`src/rtl/uart_wb_bridge_if.sv`:
```
// uart_wb_bridge_if: UART byte stream and Wishbone master signals of the bridge
interface uart_wb_bridge_if;
  logic [7:0] rx_data_i;
  logic rx_valid_i;
  logic [7:0] tx_data_o;
  logic tx_valid_o;
  logic tx_ready_i;
  logic [31:0] wb_adr_o;
  logic [31:0] wb_dat_o;
  logic [31:0] wb_dat_i;
  logic wb_we_o;
  logic [3:0] wb_sel_o;
  logic wb_stb_o;
  logic wb_cyc_o;
  logic wb_ack_i;
  logic wb_stall_i;
  logic busy_o;
  modport master(
    input rx_data_i, rx_valid_i, tx_ready_i, wb_dat_i, wb_ack_i, wb_stall_i,
    output tx_data_o, tx_valid_o, wb_adr_o, wb_dat_o, wb_we_o, wb_sel_o, wb_stb_o, wb_cyc_o, busy_o
  );
  modport slave(
    output rx_data_i, rx_valid_i, tx_ready_i, wb_dat_i, wb_ack_i, wb_stall_i,
    input tx_data_o, tx_valid_o, wb_adr_o, wb_dat_o, wb_we_o, wb_sel_o, wb_stb_o, wb_cyc_o, busy_o
  );
endinterface

```
`src/rtl/uart_wb_bridge.sv`:
```
// uart_wb_bridge: byte-command UART to pipelined Wishbone master bridge
module uart_wb_bridge #(
  parameter int TIMEOUT_CYCLES = 255
) (
  input logic clk_i,
  input logic rst_i,
  uart_wb_bridge_if.master bus
);
  localparam int TW = $clog2(TIMEOUT_CYCLES + 1);
  typedef enum logic [2:0] {IDLE, ADDR, DATA, REQ, WAIT_ACK, RESP} state_t;
  state_t state;
  logic is_write;
  logic [1:0] cnt;
  logic [TW-1:0] tmo;
  logic [31:0] adr;
  logic [31:0] dat;
  logic [23:0] rest;
  logic [1:0] left;
  logic [7:0] tx_data;
  logic tx_valid;
  logic cyc;
  logic stb;
  logic we;
  logic [3:0] sel;
  logic done;
  logic expired;
  assign bus.tx_data_o = tx_data;
  assign bus.tx_valid_o = tx_valid;
  assign bus.wb_adr_o = adr;
  assign bus.wb_dat_o = dat;
  assign bus.wb_we_o = we;
  assign bus.wb_sel_o = sel;
  assign bus.wb_stb_o = stb;
  assign bus.wb_cyc_o = cyc;
  assign bus.busy_o = state != IDLE;
  // completion: ack at acceptance or while waiting; an ack beats a simultaneous timeout
  assign done = bus.wb_ack_i && (state == WAIT_ACK || (state == REQ && !bus.wb_stall_i));
  assign expired = state == WAIT_ACK && !bus.wb_ack_i && int'(tmo) + 1 >= TIMEOUT_CYCLES;
  // command parser, bus master and response sequencer
  always_ff @(posedge clk_i or posedge rst_i) begin
    if (rst_i) begin
      state <= IDLE;
      is_write <= 1'b0;
      cnt <= '0;
      tmo <= '0;
      adr <= '0;
      dat <= '0;
      rest <= '0;
      left <= '0;
      tx_data <= '0;
      tx_valid <= 1'b0;
      cyc <= 1'b0;
      stb <= 1'b0;
      we <= 1'b0;
      sel <= '0;
    end else begin
      case (state)
        IDLE: if (bus.rx_valid_i) begin
          if (bus.rx_data_i == 8'h01 || bus.rx_data_i == 8'h02) begin
            is_write <= bus.rx_data_i == 8'h01;
            cnt <= '0;
            state <= ADDR;
          end else begin
            tx_data <= 8'hEE;
            left <= '0;
            tx_valid <= 1'b1;
            state <= RESP;
          end
        end
        ADDR: if (bus.rx_valid_i) begin
          adr[{cnt, 3'b000} +: 8] <= bus.rx_data_i;
          cnt <= cnt + 1'b1;
          if (cnt == 2'd3 && is_write) state <= DATA;
          if (cnt == 2'd3 && !is_write) begin
            state <= REQ;
            cyc <= 1'b1;
            stb <= 1'b1;
            we <= 1'b0;
            sel <= 4'hF;
          end
        end
        DATA: if (bus.rx_valid_i) begin
          dat[{cnt, 3'b000} +: 8] <= bus.rx_data_i;
          cnt <= cnt + 1'b1;
          if (cnt == 2'd3) begin
            state <= REQ;
            cyc <= 1'b1;
            stb <= 1'b1;
            we <= 1'b1;
            sel <= 4'hF;
          end
        end
        REQ: if (!bus.wb_stall_i) begin
          stb <= 1'b0;
          tmo <= '0;
          state <= WAIT_ACK;
        end
        WAIT_ACK: tmo <= tmo + 1'b1;
        RESP: if (tx_valid && bus.tx_ready_i) begin
          if (left == 2'd0) begin
            tx_valid <= 1'b0;
            state <= IDLE;
          end else begin
            tx_data <= rest[7:0];
            rest <= rest >> 8;
            left <= left - 1'b1;
          end
        end
        default: state <= IDLE;
      endcase
      if (done || expired) begin
        cyc <= 1'b0;
        stb <= 1'b0;
        we <= 1'b0;
        sel <= '0;
        tx_valid <= 1'b1;
        state <= RESP;
        tx_data <= expired ? 8'hEE : is_write ? 8'hA5 : bus.wb_dat_i[7:0];
        rest <= bus.wb_dat_i[31:8];
        left <= (expired || is_write) ? 2'd0 : 2'd3;
      end
    end
  end
endmodule

```
`src/flat_wrapper.sv`:
```
// flat-port wrapper written by rule: the top's interface ports become plain ports
module uart_wb_bridge_flat 
#(
  parameter int TIMEOUT_CYCLES = 255
)
  (clk_i, rst_i, bus_rx_data_i, bus_rx_valid_i, bus_tx_ready_i, bus_wb_dat_i, bus_wb_ack_i, bus_wb_stall_i, bus_tx_data_o, bus_tx_valid_o, bus_wb_adr_o, bus_wb_dat_o, bus_wb_we_o, bus_wb_sel_o, bus_wb_stb_o, bus_wb_cyc_o, bus_busy_o);
  uart_wb_bridge_if bus_i ();
  input logic clk_i;
  input logic rst_i;
  input wire logic [$bits(bus_i.rx_data_i)-1:0] bus_rx_data_i;
  input wire logic [$bits(bus_i.rx_valid_i)-1:0] bus_rx_valid_i;
  input wire logic [$bits(bus_i.tx_ready_i)-1:0] bus_tx_ready_i;
  input wire logic [$bits(bus_i.wb_dat_i)-1:0] bus_wb_dat_i;
  input wire logic [$bits(bus_i.wb_ack_i)-1:0] bus_wb_ack_i;
  input wire logic [$bits(bus_i.wb_stall_i)-1:0] bus_wb_stall_i;
  output wire logic [$bits(bus_i.tx_data_o)-1:0] bus_tx_data_o;
  output wire logic [$bits(bus_i.tx_valid_o)-1:0] bus_tx_valid_o;
  output wire logic [$bits(bus_i.wb_adr_o)-1:0] bus_wb_adr_o;
  output wire logic [$bits(bus_i.wb_dat_o)-1:0] bus_wb_dat_o;
  output wire logic [$bits(bus_i.wb_we_o)-1:0] bus_wb_we_o;
  output wire logic [$bits(bus_i.wb_sel_o)-1:0] bus_wb_sel_o;
  output wire logic [$bits(bus_i.wb_stb_o)-1:0] bus_wb_stb_o;
  output wire logic [$bits(bus_i.wb_cyc_o)-1:0] bus_wb_cyc_o;
  output wire logic [$bits(bus_i.busy_o)-1:0] bus_busy_o;
  assign bus_i.rx_data_i = bus_rx_data_i;
  assign bus_i.rx_valid_i = bus_rx_valid_i;
  assign bus_i.tx_ready_i = bus_tx_ready_i;
  assign bus_i.wb_dat_i = bus_wb_dat_i;
  assign bus_i.wb_ack_i = bus_wb_ack_i;
  assign bus_i.wb_stall_i = bus_wb_stall_i;
  assign bus_tx_data_o = bus_i.tx_data_o;
  assign bus_tx_valid_o = bus_i.tx_valid_o;
  assign bus_wb_adr_o = bus_i.wb_adr_o;
  assign bus_wb_dat_o = bus_i.wb_dat_o;
  assign bus_wb_we_o = bus_i.wb_we_o;
  assign bus_wb_sel_o = bus_i.wb_sel_o;
  assign bus_wb_stb_o = bus_i.wb_stb_o;
  assign bus_wb_cyc_o = bus_i.wb_cyc_o;
  assign bus_busy_o = bus_i.busy_o;
  uart_wb_bridge #(.TIMEOUT_CYCLES(TIMEOUT_CYCLES)) u_core (.clk_i(clk_i), .rst_i(rst_i), .bus(bus_i));
endmodule
```
`config.mk`:
```
export PLATFORM = ihp-sg13g2
export DESIGN_NAME = uart_wb_bridge_flat
export DESIGN_NICKNAME = d
export VERILOG_FILES = /design/src/rtl/uart_wb_bridge_if.sv /design/src/rtl/uart_wb_bridge.sv /design/src/flat_wrapper.sv
export SDC_FILE = /design/constraint.sdc
export NUM_CORES = 1
export LEC_CHECK = 0
export ABC_AREA = 1
export BUFFER_PORTS_ARGS = -buffer_cell sg13g2_buf_2
export CAP_MARGIN = 5
export CORE_ASPECT_RATIO = 0.75
export CORE_MARGIN = 20
export CORE_UTILIZATION = 50
export DETAILED_ROUTE_END_ITERATION = 16
export PLACE_DENSITY = 0.76
export SLEW_MARGIN = 20
export SYNTH_ARGS = -nofsm -noshare
export SYNTH_HDL_FRONTEND = slang
export SYNTH_SLANG_ARGS = --single-unit
```
`constraint.sdc`:
```
create_clock -name clk_i -period 3.7 [get_ports clk_i]
set_clock_uncertainty 0.15 [all_clocks]
set_input_delay 0.555 -clock clk_i [delete_from_list [all_inputs] [get_ports clk_i]]
set_output_delay 0.555 -clock clk_i [all_outputs]
set_load 0.005 [all_outputs]
```
==> metrics, run 1 <==
status=complete, but fails checks; violated checks=fanout limit; Placeable Area=approximately 18000 um^2; share of post-route cells with drive strength above 1=about 28%; cell occurring most often along the worst timing path=nand2_2; Worst IR Drop VDD=roughly 5.4 mV; level count of the clock H-tree=5; maximum single-stage delay on the critical path=0.28 ns; number of top-level design ports=127; worst-skew pair later-pin latency=between 0.3 and 0.4 ns; Port-buffer cells=about 130; DR iter-0 viols=around 260; synthesized netlist cell count=~560; first-pass GRT wire length=31900 um; worst-case clock buffer depth=3; Metal3 wire length=just over 9000 um; footprint of the multi-input gates=around 3100 um^2; vias in the first global route=between 4000 and 5000; CP required=approximately 3.8 ns; worst slew slack as a fraction of its limit=89.7%; power per unit of standard cell area=around 460 nW/um^2; max-capacitance violation count=0; total negative slack=0 ns; netlist area before placement=about 9400 um^2; ranking of synthesized cells by instance count=nand2_1 (143), dfrbpq_1 (116), o21ai_1 (91), inv_1 (52), nand3_1 (32); cell-by-cell listing of the critical path=nand2_2 -> nor2_2 -> nand2_2 -> nand3_1 -> nand2_1 -> nand2_2 -> nand2_2 -> nand2_2 -> inv_4 -> nor2_2 -> buf_1 -> buf_1 -> nand2_2 -> nand2_1; GR Util All Layers=between 8 and 9%; Die Y-Extent=159 um; Worst path slowest cell=buf_1; syn_nets=roughly 610; library cell occupying the most area in the post-synthesis netlist=dfrbpq_1; average via count per standard cell=slightly below 6; total number of vias=4514; post-synthesis cell type count=23; residual antenna-violating net count after detailed routing=0; Hold-fix buffers, CTS=0; WL per Instance=around 27 um; wire length on Metal2=around 11000 um; number of setup violations in the final report=0; Hold Slack=0.135 ns; hold violation total from the final report=0; floorplan row count=30; number of setup buffers added after CTS=0; DR pass1 iterations=4; Critical Path End Type=register; clock sink count=around 120; sequential cell area fraction in the yosys report=60.4%; Achievable Freq=526 MHz; die outline width=198 um; setup repair after global routing missed its margin=no; final net count=between 800 and 900; average footprint of a synthesized cell=16.7 um^2; type of origin of the critical path=register; initial antenna violation count=0; peak fanout along the critical path=8; final routed wirelength across all metal layers=between 20000 and 25000 um; TritonCTS clock tree=done; antenna diode count=0; Worst Max-Slew Pin Slew=between 0.2 and 0.3 ns; layout filler cell count=between 800 and 900; Starting Density=52.6%; number of buffers and inverters on the critical path=3; most frequent cell after synthesis=nand2_1; die outline area=approximately 32000 um^2; buffer cell driving the clock tree root=buf_8; total area of sequential cells=between 5000 and 6000 um^2; top-area cell type share of the netlist area=60.4%; ratio of final minimum period to clock period=approximately half; tap cells=0; Metal4 layer wire length in the routed design=~330 um; gp weighted congestion=around 0.54; count of pins over their slew limit=0; max-fanout violation count=1; clock slew at reported path FFs=roughly 0.02 ns; leading cell types by total area after synthesis=dfrbpq_1 (60%), nand2_1 (11%), o21ai_1 (8.8%); maximum number of pins on one net before global-route repair=17; worst min path class=register to register; TritonCTS buffer count=between 40 and 50; worst setup path class=register to register; Ys Warns=1; DRC violation count after routing=0; area grow syn2layout=30.0%; final HPWL from detailed placement=about 16000 um; post-CTS sizing=0; CP delay by family, top=simple AND/OR/NAND/NOR gates; shortest clock period the worst path allows after layout=between 1.5 and 2 ns; Arrival @ worst endpoint=1.99 ns; Lkg Pwr=roughly 450 nW; gr ovfl total=0; most common flop cell mapped by yosys=dfrbpq_1; post-synthesis register bit count=~120
[per-stage QoR]
stage	util (%)	setup WS (ns)	cell area (um^2)	instances	power (mW)
after floorplan	-	0.798	9410	562	3.32
after global placement	59.6	1.71	10700	715	3.75
after detailed placement	59.6	1.61	10700	715	3.81
after CTS	68.3	1.80	12200	776	5.61
after global routing	68.3	1.64	12200	776	5.86
final	68.3	1.80	12200	776	5.59
[cell usage in the layout (no fill, tap or decap), drive strengths merged]
master and count:
a22oi 23, nand2 172, o21ai 91, nor2b 3
inv 72, nand2b 1, nor2 19, nand3 32
buf 228, a21oi 11, dfrbpq 116, nor3 6
xor2 1, nand4 1
[power breakdown]
part | internal, mW | total [mW] | switching, mW
registers | 2.47 | 2.70 | 0.227
logic | 0.479 | 1.11 | 0.628
clock network | 1.29 | 1.79 | 0.498
total | 4.24 | 5.59 | 1.35
[area by class of cell]
class                      instances  share of cell area [%]
sequential                       116                    46.4
clock inverter                    12                   0.534
clock buffer                      49                    12.3
timing repair buffer             179                    12.5
inverter                          60                    2.85
multi-input combinational        360                    25.4
[worst paths after layout]
| path | slack [ns] | end | start | depth (start not counted) |
|---|---|---|---|---|
| setup / recovery | 1.80 | u_core.rest[7]$_DFFE_PP0P_ | u_core.tmo[0]$_DFFE_PP0P_ | 14 |
| hold / removal | 0.13 | u_core.bus.wb_adr_o[8]$_DFFE_PP0P_ | u_core.bus.wb_adr_o[8]$_DFFE_PP0P_ | 2 |
| setup reg to reg | 1.80 | u_core.rest[7]$_DFFE_PP0P_ | u_core.tmo[0]$_DFFE_PP0P_ | 14 |
| hold reg to reg | 0.13 | u_core.bus.wb_adr_o[8]$_DFFE_PP0P_ | u_core.bus.wb_adr_o[8]$_DFFE_PP0P_ | 2 |
| max in group asynchronous | 2.03 | u_core.bus.wb_adr_o[28]$_DFFE_PP0P_ | rst_i | 6 |
| min in group asynchronous | 0.35 | u_core.bus.wb_adr_o[17]$_DFFE_PP0P_ | rst_i | 2 |
[worst register-to-register path, stage delays in order, from the launching register on]
cell	delay (ns)
dfrbpq_1	0.21
nand2_2	0.09
nor2_2	0.11
nand2_2	0.08
nand3_1	0.06
nand2_1	0.06
nand2_2	0.05
nand2_2	0.06
nand2_2	0.09
inv_4	0.05
nor2_2	0.12
buf_1	0.22
buf_1	0.28
nand2_2	0.08
nand2_1	0.06
[layer usage]
layer	vias to the layer above	global-route usage, %	part of all wire [%]
Metal1	2350	-	-
Metal2	2098	21.5	53
Metal3	66	14.4	45
Metal4	0	0	1.6
Metal5	-	0	0
[logic make-up (layout without fill, tap and decap cells)]
family / Yosys count / count (layout) / synth area share [%]
xor+xnor: 1 / 1 / 0.154
flops: 116 / 116 / 60.4
simple gates: 234 / 234 / 20.3
buf+inv: 86 / 300 / 6.61
compound gates: 125 / 125 / 12.5
[state kept, by name (all words and copies together), names as in the netlist]
register,flops
u_core.cnt,2
u_core.bus.wb_sel_o,1
u_core.is_write,1
u_core.state,3
u_core.left,2
u_core.bus.wb_dat_o,32
u_core.bus.tx_valid_o,1
u_core.tmo,8
u_core.bus.tx_data_o,8
u_core.bus.wb_stb_o,1
u_core.bus.wb_adr_o,32
u_core.rest,24
u_core.bus.wb_we_o,1
Power figures use the tool's default switching activity.
==> inputs of run 2 (changes only) <==
Settings changed: ABC_AREA 1 to 0.
Clock period 3.7 ns to 1.8 ns, I/O delays scaled along.
==> run 2 against run 1 <==
Against the previous run:
- the run still ends with fanout limit unresolved
- sequential power is 100% higher
- first-iteration DRC count decreased by 34%
- synthesized area increased by 4.0%
- register-to-register slack worse by 1.7 ns
- design area is 4.1% higher
- critical path type unchanged
- critical path depth shrank 7
- clock power grew 110%
- critical endpoint unchanged
- largest cell class unchanged
- synthesized cell count decreased by 16%
- highest routed layer unchanged
==> metrics, run 2 <==
area grow syn2layout=30.1%; power per unit of standard cell area=903 nW/um^2 (+98%); Die Y-Extent=161 um (+1.5%); worst setup path class=register to register; cell count after placement=613 (-14%); ratio of final minimum period to clock period=94.4% (+43 points); layout filler cell count=830 (-0.95%); gp weighted congestion=0.517 (-4.5%); library cell occupying the most area in the post-synthesis netlist=dfrbpq_1; violated checks=fanout limit; max-fanout violation count=1 (unchanged); DR iter-0 viols=170 (-34%); ranking of synthesized cells by instance count=dfrbpq_1 (116), mux2_1 (65), o21ai_1 (53), inv_1 (37), nand2_1 (30); Worst path slowest cell=dfrbpq_1; total number of vias=4150 (-8.1%); die outline area=32500 um^2 (+3.1%); gr ovfl total=0 (unchanged); top-area cell type share of the netlist area=58.1% (-2.3 points); count of pins over their slew limit=0 (unchanged); syn_nets=519 (-15%); post-synthesis register bit count=116 (unchanged); die outline width=202 um (+1.6%); peak fanout along the critical path=8 (unchanged); number of buffers and inverters on the critical path=2 (-1); status=complete, but fails checks; CP required=1.87 ns (-1.92 ns); maximum number of pins on one net before global-route repair=17 (unchanged); vias in the first global route=4593 (-3.5%); average via count per standard cell=5.94 (+2.1%); clock slew at reported path FFs=0.02 ns (about the same); most common flop cell mapped by yosys=dfrbpq_1; number of top-level design ports=127 (unchanged); WL per Instance=29.8 um (+12%); FF-to-FF End=u_core.rest[7]$_DFFE_PP0P_; worst slew slack as a fraction of its limit=85.7% (-3.9 points); Placeable Area=18900 um^2 (+5.5%); worst setup slack for register-to-register paths=0.10 ns (-1.70 ns); TritonCTS buffer count=49 (unchanged); max-capacitance violation count=0 (unchanged); worst min path class=input pin to register; Lkg Pwr=503 nW (+11%); worst-case clock buffer depth=3 (unchanged); DR pass1 iterations=4 (unchanged); setup repair after global routing missed its margin=no; Ys Warns=1 (unchanged); initial antenna violation count=0 (unchanged); cell occurring most often along the worst timing path=o21ai_1; worst-skew pair later-pin latency=0.36 ns (about the same); worst hold path cell count=3 (+1); shortest clock period the worst path allows after layout=1.70 ns (-0.203 ns); Worst IR Drop VDD=9.87 mV (+83%); post-layout total power=11.5 mW (+110%); Starting Density=51.8% (-0.78 points); floorplan row count=31 (+3.3%); share of post-route cells with drive strength above 1=28.6% (+0.39 points); maximum single-stage delay on the critical path=0.23 ns (-0.05 ns); post-synthesis cell type count=36 (+57%); hold violation total from the final report=0 (unchanged); number of setup violations in the final report=0 (unchanged); Achievable Freq=589 MHz (+12%); synthesized netlist cell count=473 (-16%); clock sink count=116 (unchanged); cell-by-cell listing of the critical path=buf_1 -> or3_1 -> o21ai_1 -> a21oi_2 -> or2_1 -> buf_2 -> o21ai_1; level count of the clock H-tree=5 (unchanged); final HPWL from detailed placement=15500 um (-0.28%); Hold-fix buffers, CTS=25 (+25); commonest cells after routing, fill and taps aside=buf_2 (133), dfrbpq_1 (116), mux2_1 (65); antenna diode count=0 (unchanged); most frequent cell after synthesis=dfrbpq_1; most frequent standard cell in the layout excluding fill and tap cells=buf_2; first-pass GRT wire length=32100 um (+0.59%); r2r startpoint=u_core.state[0]$_DFFE_PP0P_; TritonCTS clock tree=done; residual antenna-violating net count after detailed routing=0 (unchanged); Critical Path End Type=register; Worst Max-Slew Pin Slew=0.358 ns (+0.0986 ns); DRC violation count after routing=0 (unchanged); tap cells=0 (unchanged); Arrival @ worst endpoint=1.76 ns (-0.23 ns); type of origin of the critical path=register; total negative slack=0 ns (unchanged); Worst Min Path Start=bus_wb_dat_i[4]; final routed wirelength across all metal layers=20800 um (+1.1%); non-filler instance count after layout=699 (-9.9%); leading cell types by total area after synthesis=dfrbpq_1 (58%), mux2_1 (12%), o21ai_1 (4.9%); hold worst-path end=u_core.bus.tx_data_o[4]$_DFFE_PP0P_; buffer cell driving the clock tree root=buf_8; GR Util All Layers=8.69% (-0.10 points); final net count=735 (-9.5%); netlist area before placement=9790 um^2 (+4.0%); r2r worst-path depth=7 (-7); number of setup buffers added after CTS=0 (unchanged); post-CTS sizing=0 (unchanged); CP delay by family, top=compound AO/OA/AOI/OAI gates; sequential cell area fraction in the yosys report=58.1% (-2.3 points); Port-buffer cells=126 (unchanged); average footprint of a synthesized cell=20.7 um^2 (+24%)
-- run 2: cell types whose count changed in the layout (fill, tap and decap cells not counted), moves of 7 or more --
cell | before | now
and2_1 | 0 | 8
buf_2 | 126 | 133
dlygate4sd3_1 | 0 | 25
inv_1 | 64 | 48
mux2_1 | 0 | 65
mux2_2 | 0 | 8
nand2_1 | 143 | 30
nand2_2 | 29 | 0
nand3_1 | 32 | 6
nor2b_1 | 3 | 12
o21ai_1 | 91 | 53
-- run 2: logic make-up after synthesis --
kind of cell / after synthesis / synth area share, %
DFF: 116 / 58.1
and+or+nand+nor: 100 / 9.33
AOI/OAI and AO/OA: 99 / 10.1
buffers and inverters: 82 / 8.32
muxes: 73 / 13.7
xor gates and xnor gates: 3 / 0.445
-- run 2: where the power goes --
part	switching (mW)	internal (mW)	total (mW)
Combinational	1.10	1.31	2.42
Clock	1.03	2.65	3.68
Sequential	0.420	4.99	5.41
-- run 2: layout make-up --
cell class / count / area, um^2 / area share (%)
multi-input combinational: 275 / 3290 / 25.8
inverter: 38 / 210 / 1.65
timing repair buffer: 209 / 1980 / 15.6
clock buffer: 49 / 1500 / 11.8
clock inverter: 12 / 65.3 / 0.513
sequential: 116 / 5680 / 44.6
-- run 2: worst max-delay path by stage --
stage | startpoint | depth (start not counted) | endpoint | slack, ns
floorplan | rst_i | 1 | u_core.bus.tx_data_o[0]$_DFFE_PP0P_ | 0.16
global placement | bus_rx_data_i[5] | 7 | u_core.bus.tx_data_o[1]$_DFFE_PP0P_ | 0.13
detailed placement | bus_rx_data_i[5] | 7 | u_core.bus.tx_data_o[5]$_DFFE_PP0P_ | 0.11
CTS | u_core.state[0]$_DFFE_PP0P_ | 7 | u_core.rest[21]$_DFFE_PP0P_ | 0.16
global route | u_core.state[0]$_DFFE_PP0P_ | 7 | u_core.rest[7]$_DFFE_PP0P_ | 0.05
finish | u_core.state[0]$_DFFE_PP0P_ | 7 | u_core.rest[7]$_DFFE_PP0P_ | 0.10
-- run 2: worst reg2reg max path: cells and delay by family (launching register included) --
| family | cells | stage delay [ns] |
|---|---|---|
| compound gates | 3 | 0.47 |
| simple gates | 2 | 0.40 |
| buf+inv | 2 | 0.31 |
| flops | 1 | 0.23 |
-- run 2: layer usage --
layer / wire length [um] / vias up / global-route usage [%]
Metal3: 9180 / 70 / 14.1
Metal4: 330 / 0 / 0
Metal5: 0 / - / 0
Metal1: - / 2156 / -
Metal2: 11300 / 1924 / 21.4
-- run 2: stage by stage --
stage / util, % / hold slack, ns / area (um^2) / setup slack, ns
finish: 67.4 / 0.0206 / 12700 / 0.101
global route: 67.4 / 0.00315 / 12700 / 0.0504
CTS: 67.4 / 0.00597 / 12700 / 0.155
detailed placement: 56.9 / 0.142 / 10800 / 0.115
global placement: 56.9 / 0.133 / 10800 / 0.134
floorplan: - / 0.120 / 9790 / 0.155
==> inputs of run 3 (changes only) <==
Clock period 1.8 ns to 2 ns, I/O delays scaled along.
==> run 3 against run 2 <==
Against the previous run:
- the flow still finishes with violations (fanout limit)
- highest routed layer unchanged
- via count is 1.5% lower
- first-iteration DRC count is 10% lower
- worst setup slack better by 0.092 ns
- sequential power is 10% lower
- largest power group unchanged
- design area is 2.1% lower
- register-to-register slack better by 0.09 ns
- clock power is 9.8% lower
- global-route usage is 0.075 points lower
==> metrics, run 3 (same netlist as run 2, synthesis figures left out) <==
status=complete, but fails checks; FF-to-FF End=u_core.rest[5]$_DFFE_PP0P_; Comb pwr share=20.7% (-0.3 points); clock slew at reported path FFs=0.02 ns (about the same); maximum single-stage delay on the critical path=0.37 ns (+0.14 ns); Worst path slowest cell=o21ai_1; final routed wirelength across all metal layers=20700 um (-0.56%); shortest clock period the worst path allows after layout=1.81 ns (+0.108 ns); Worst Min Path Start=bus_wb_dat_i[17]; worst setup slack for register-to-register paths=0.19 ns (+0.09 ns); worst hold path cell count=3 (unchanged); r2r worst-path depth=7 (unchanged); DR pass1 iterations=4 (unchanged); residual antenna-violating net count after detailed routing=0 (unchanged); most frequent standard cell in the layout excluding fill and tap cells=buf_2; number of buffers and inverters on the critical path=2 (unchanged); Lkg Pwr=509 nW (+1.0%); average via count per standard cell=6.01 (+1.3%); buffer cell driving the clock tree root=buf_8; switch share=22.2% (+0.066 points); share of post-route cells with drive strength above 1=28.7% (+0.064 points); clock share of power=32.2% (+0.3 points); gp weighted congestion=0.521 (+0.70%); number of top-level design ports=127 (unchanged); CP required=2.07 ns (+0.20 ns); setup repair after global routing missed its margin=no; number of setup violations in the final report=0 (unchanged); Placeable Area=18900 um^2 (unchanged); die outline area=32500 um^2 (unchanged); Critical Path End Type=register; WL per Instance=30.4 um (+2.2%); Crit. Startpoint=u_core.state[0]$_DFFE_PP0P_; commonest cells after routing, fill and taps aside=buf_2 (128), dfrbpq_1 (116), mux2_1 (65); Achievable Freq=553 MHz (-6.0%); clock sink count=116 (unchanged); total number of vias=4088 (-1.5%); hold violation total from the final report=0 (unchanged); Port-buffer cells=126 (unchanged); Seq pwr share=47.2% (about the same); count of pins over their slew limit=0 (unchanged); worst-case clock buffer depth=3 (unchanged); DRC violation count after routing=0 (unchanged); max-capacitance violation count=0 (unchanged); antenna diode count=0 (unchanged); floorplan row count=31 (unchanged); worst setup path class=register to register; CP delay by family, top=compound AO/OA/AOI/OAI gates; final net count=716 (-2.6%); Worst Max-Slew Pin Slew=0.446 ns (+0.0887 ns); final HPWL from detailed placement=15600 um (+0.38%); tap cells=0 (unchanged); total negative slack=0 ns (unchanged); gr ovfl total=0 (unchanged); TritonCTS buffer count=49 (unchanged); peak fanout along the critical path=8 (unchanged); die outline width=202 um (unchanged); hold worst-path end=u_core.rest[9]$_DFFE_PP0P_; first-pass GRT wire length=31900 um (-0.67%); DR iter-0 viols=153 (-10%); number of setup buffers added after CTS=0 (unchanged); maximum number of pins on one net before global-route repair=17 (unchanged); GR Util All Layers=8.61% (-0.075 points); area grow syn2layout=27.4%; r2r startpoint=u_core.state[0]$_DFFE_PP0P_; level count of the clock H-tree=5 (unchanged); type of origin of the critical path=register; Die Y-Extent=161 um (unchanged); max-fanout violation count=1 (unchanged); Int Pwr=8.03 mW (-10%); Worst IR Drop VDD=13.7 mV (+38%); Arrival @ worst endpoint=1.87 ns (+0.11 ns); initial antenna violation count=0 (unchanged); violated checks=fanout limit; power per unit of standard cell area=828 nW/um^2 (-8.3%); switching power summed over all nets=2.30 mW (-9.9%); worst-skew pair later-pin latency=0.36 ns (about the same); cell-by-cell listing of the critical path=nor2b_1 -> a22oi_1 -> o21ai_1 -> buf_2 -> buf_1 -> a22oi_1 -> o21ai_1; ratio of final minimum period to clock period=90.4% (-4.0 points); Core Util, Final=66.0% (-1.4 points); worst min path class=input pin to register; TritonCTS clock tree=done; vias in the first global route=4466 (-2.8%); worst slew slack as a fraction of its limit=82.2% (-3.5 points); Starting Density=51.8% (unchanged)
[run 3: changes by cell type in the layout (fill, tap and decap cells not counted), sizes merged]
| cell | change |
|---|---|
| buf | -6 |
| dlygate4sd3 | -13 |
[run 3: what timing repair did]
action / in CTS / in global routing
resized for setup: 0 / 0
endpoints found under the hold margin: 12 / 0
hold buffers: 12 / 0
setup endpoints to repair: 0 / 0
[run 3: worst min-delay path, cell delays in order]
cell and delay [ns]:
buf_2 0.05, a22oi_1 0.06, o21ai_1 0.04
[run 3: power groups by stage]
stage	sequential (mW)	clock [mW]	combinational [mW]
finish	4.87	3.32	2.13
global route	4.96	3.46	2.36
CTS	4.88	3.33	2.16
detailed placement	4.89	0	2.13
global placement	4.87	0	2.06
floorplan	4.78	0	1.47
[run 3: through the flow]
stage	total power, mW	instances	instance area [um^2]	hold WS (ns)	setup slack, ns
after floorplan	6.25	473	9790	0.120	0.325
after global placement	6.92	607	10700	0.133	0.311
after detailed placement	7.03	607	10700	0.140	0.179
after CTS	10.4	680	12500	0.00456	0.199
after global routing	10.8	680	12500	0.00412	0.0322
final	10.3	680	12500	0.00967	0.193
[run 3: area by class of cell]
type / count / area [um^2]
clock buffers: 49 / 1500
flip-flops and latches: 116 / 5680
multi-input cells: 275 / 3290
fillers: 878 / 6430
clock inverters: 12 / 65.3
repair buffers: 190 / 1720
inverters: 38 / 210
[run 3: worst max-delay path by stage]
stage | endpoint | depth (start not counted)
after detailed placement | u_core.rest[5]$_DFFE_PP0P_ | 8
after global routing | u_core.rest[21]$_DFFE_PP0P_ | 6
after CTS | u_core.rest[5]$_DFFE_PP0P_ | 7
final | u_core.rest[5]$_DFFE_PP0P_ | 7
after global placement | u_core.bus.tx_data_o[7]$_DFFE_PP0P_ | 7
after floorplan | u_core.bus.tx_data_o[0]$_DFFE_PP0P_ | 1
[run 3: routing by layer]
| layer | part of all wire (%) | vias to the layer above | track usage, % | routed length (um) |
|---|---|---|---|---|
| Metal1 | - | 2121 | - | - |
| Metal2 | 55 | 1923 | 21.3 | 11400 |
| Metal3 | 44 | 44 | 13.9 | 9110 |
| Metal4 | 1.0 | 0 | 0 | 206 |
| Metal5 | 0 | - | 0 | 0 |
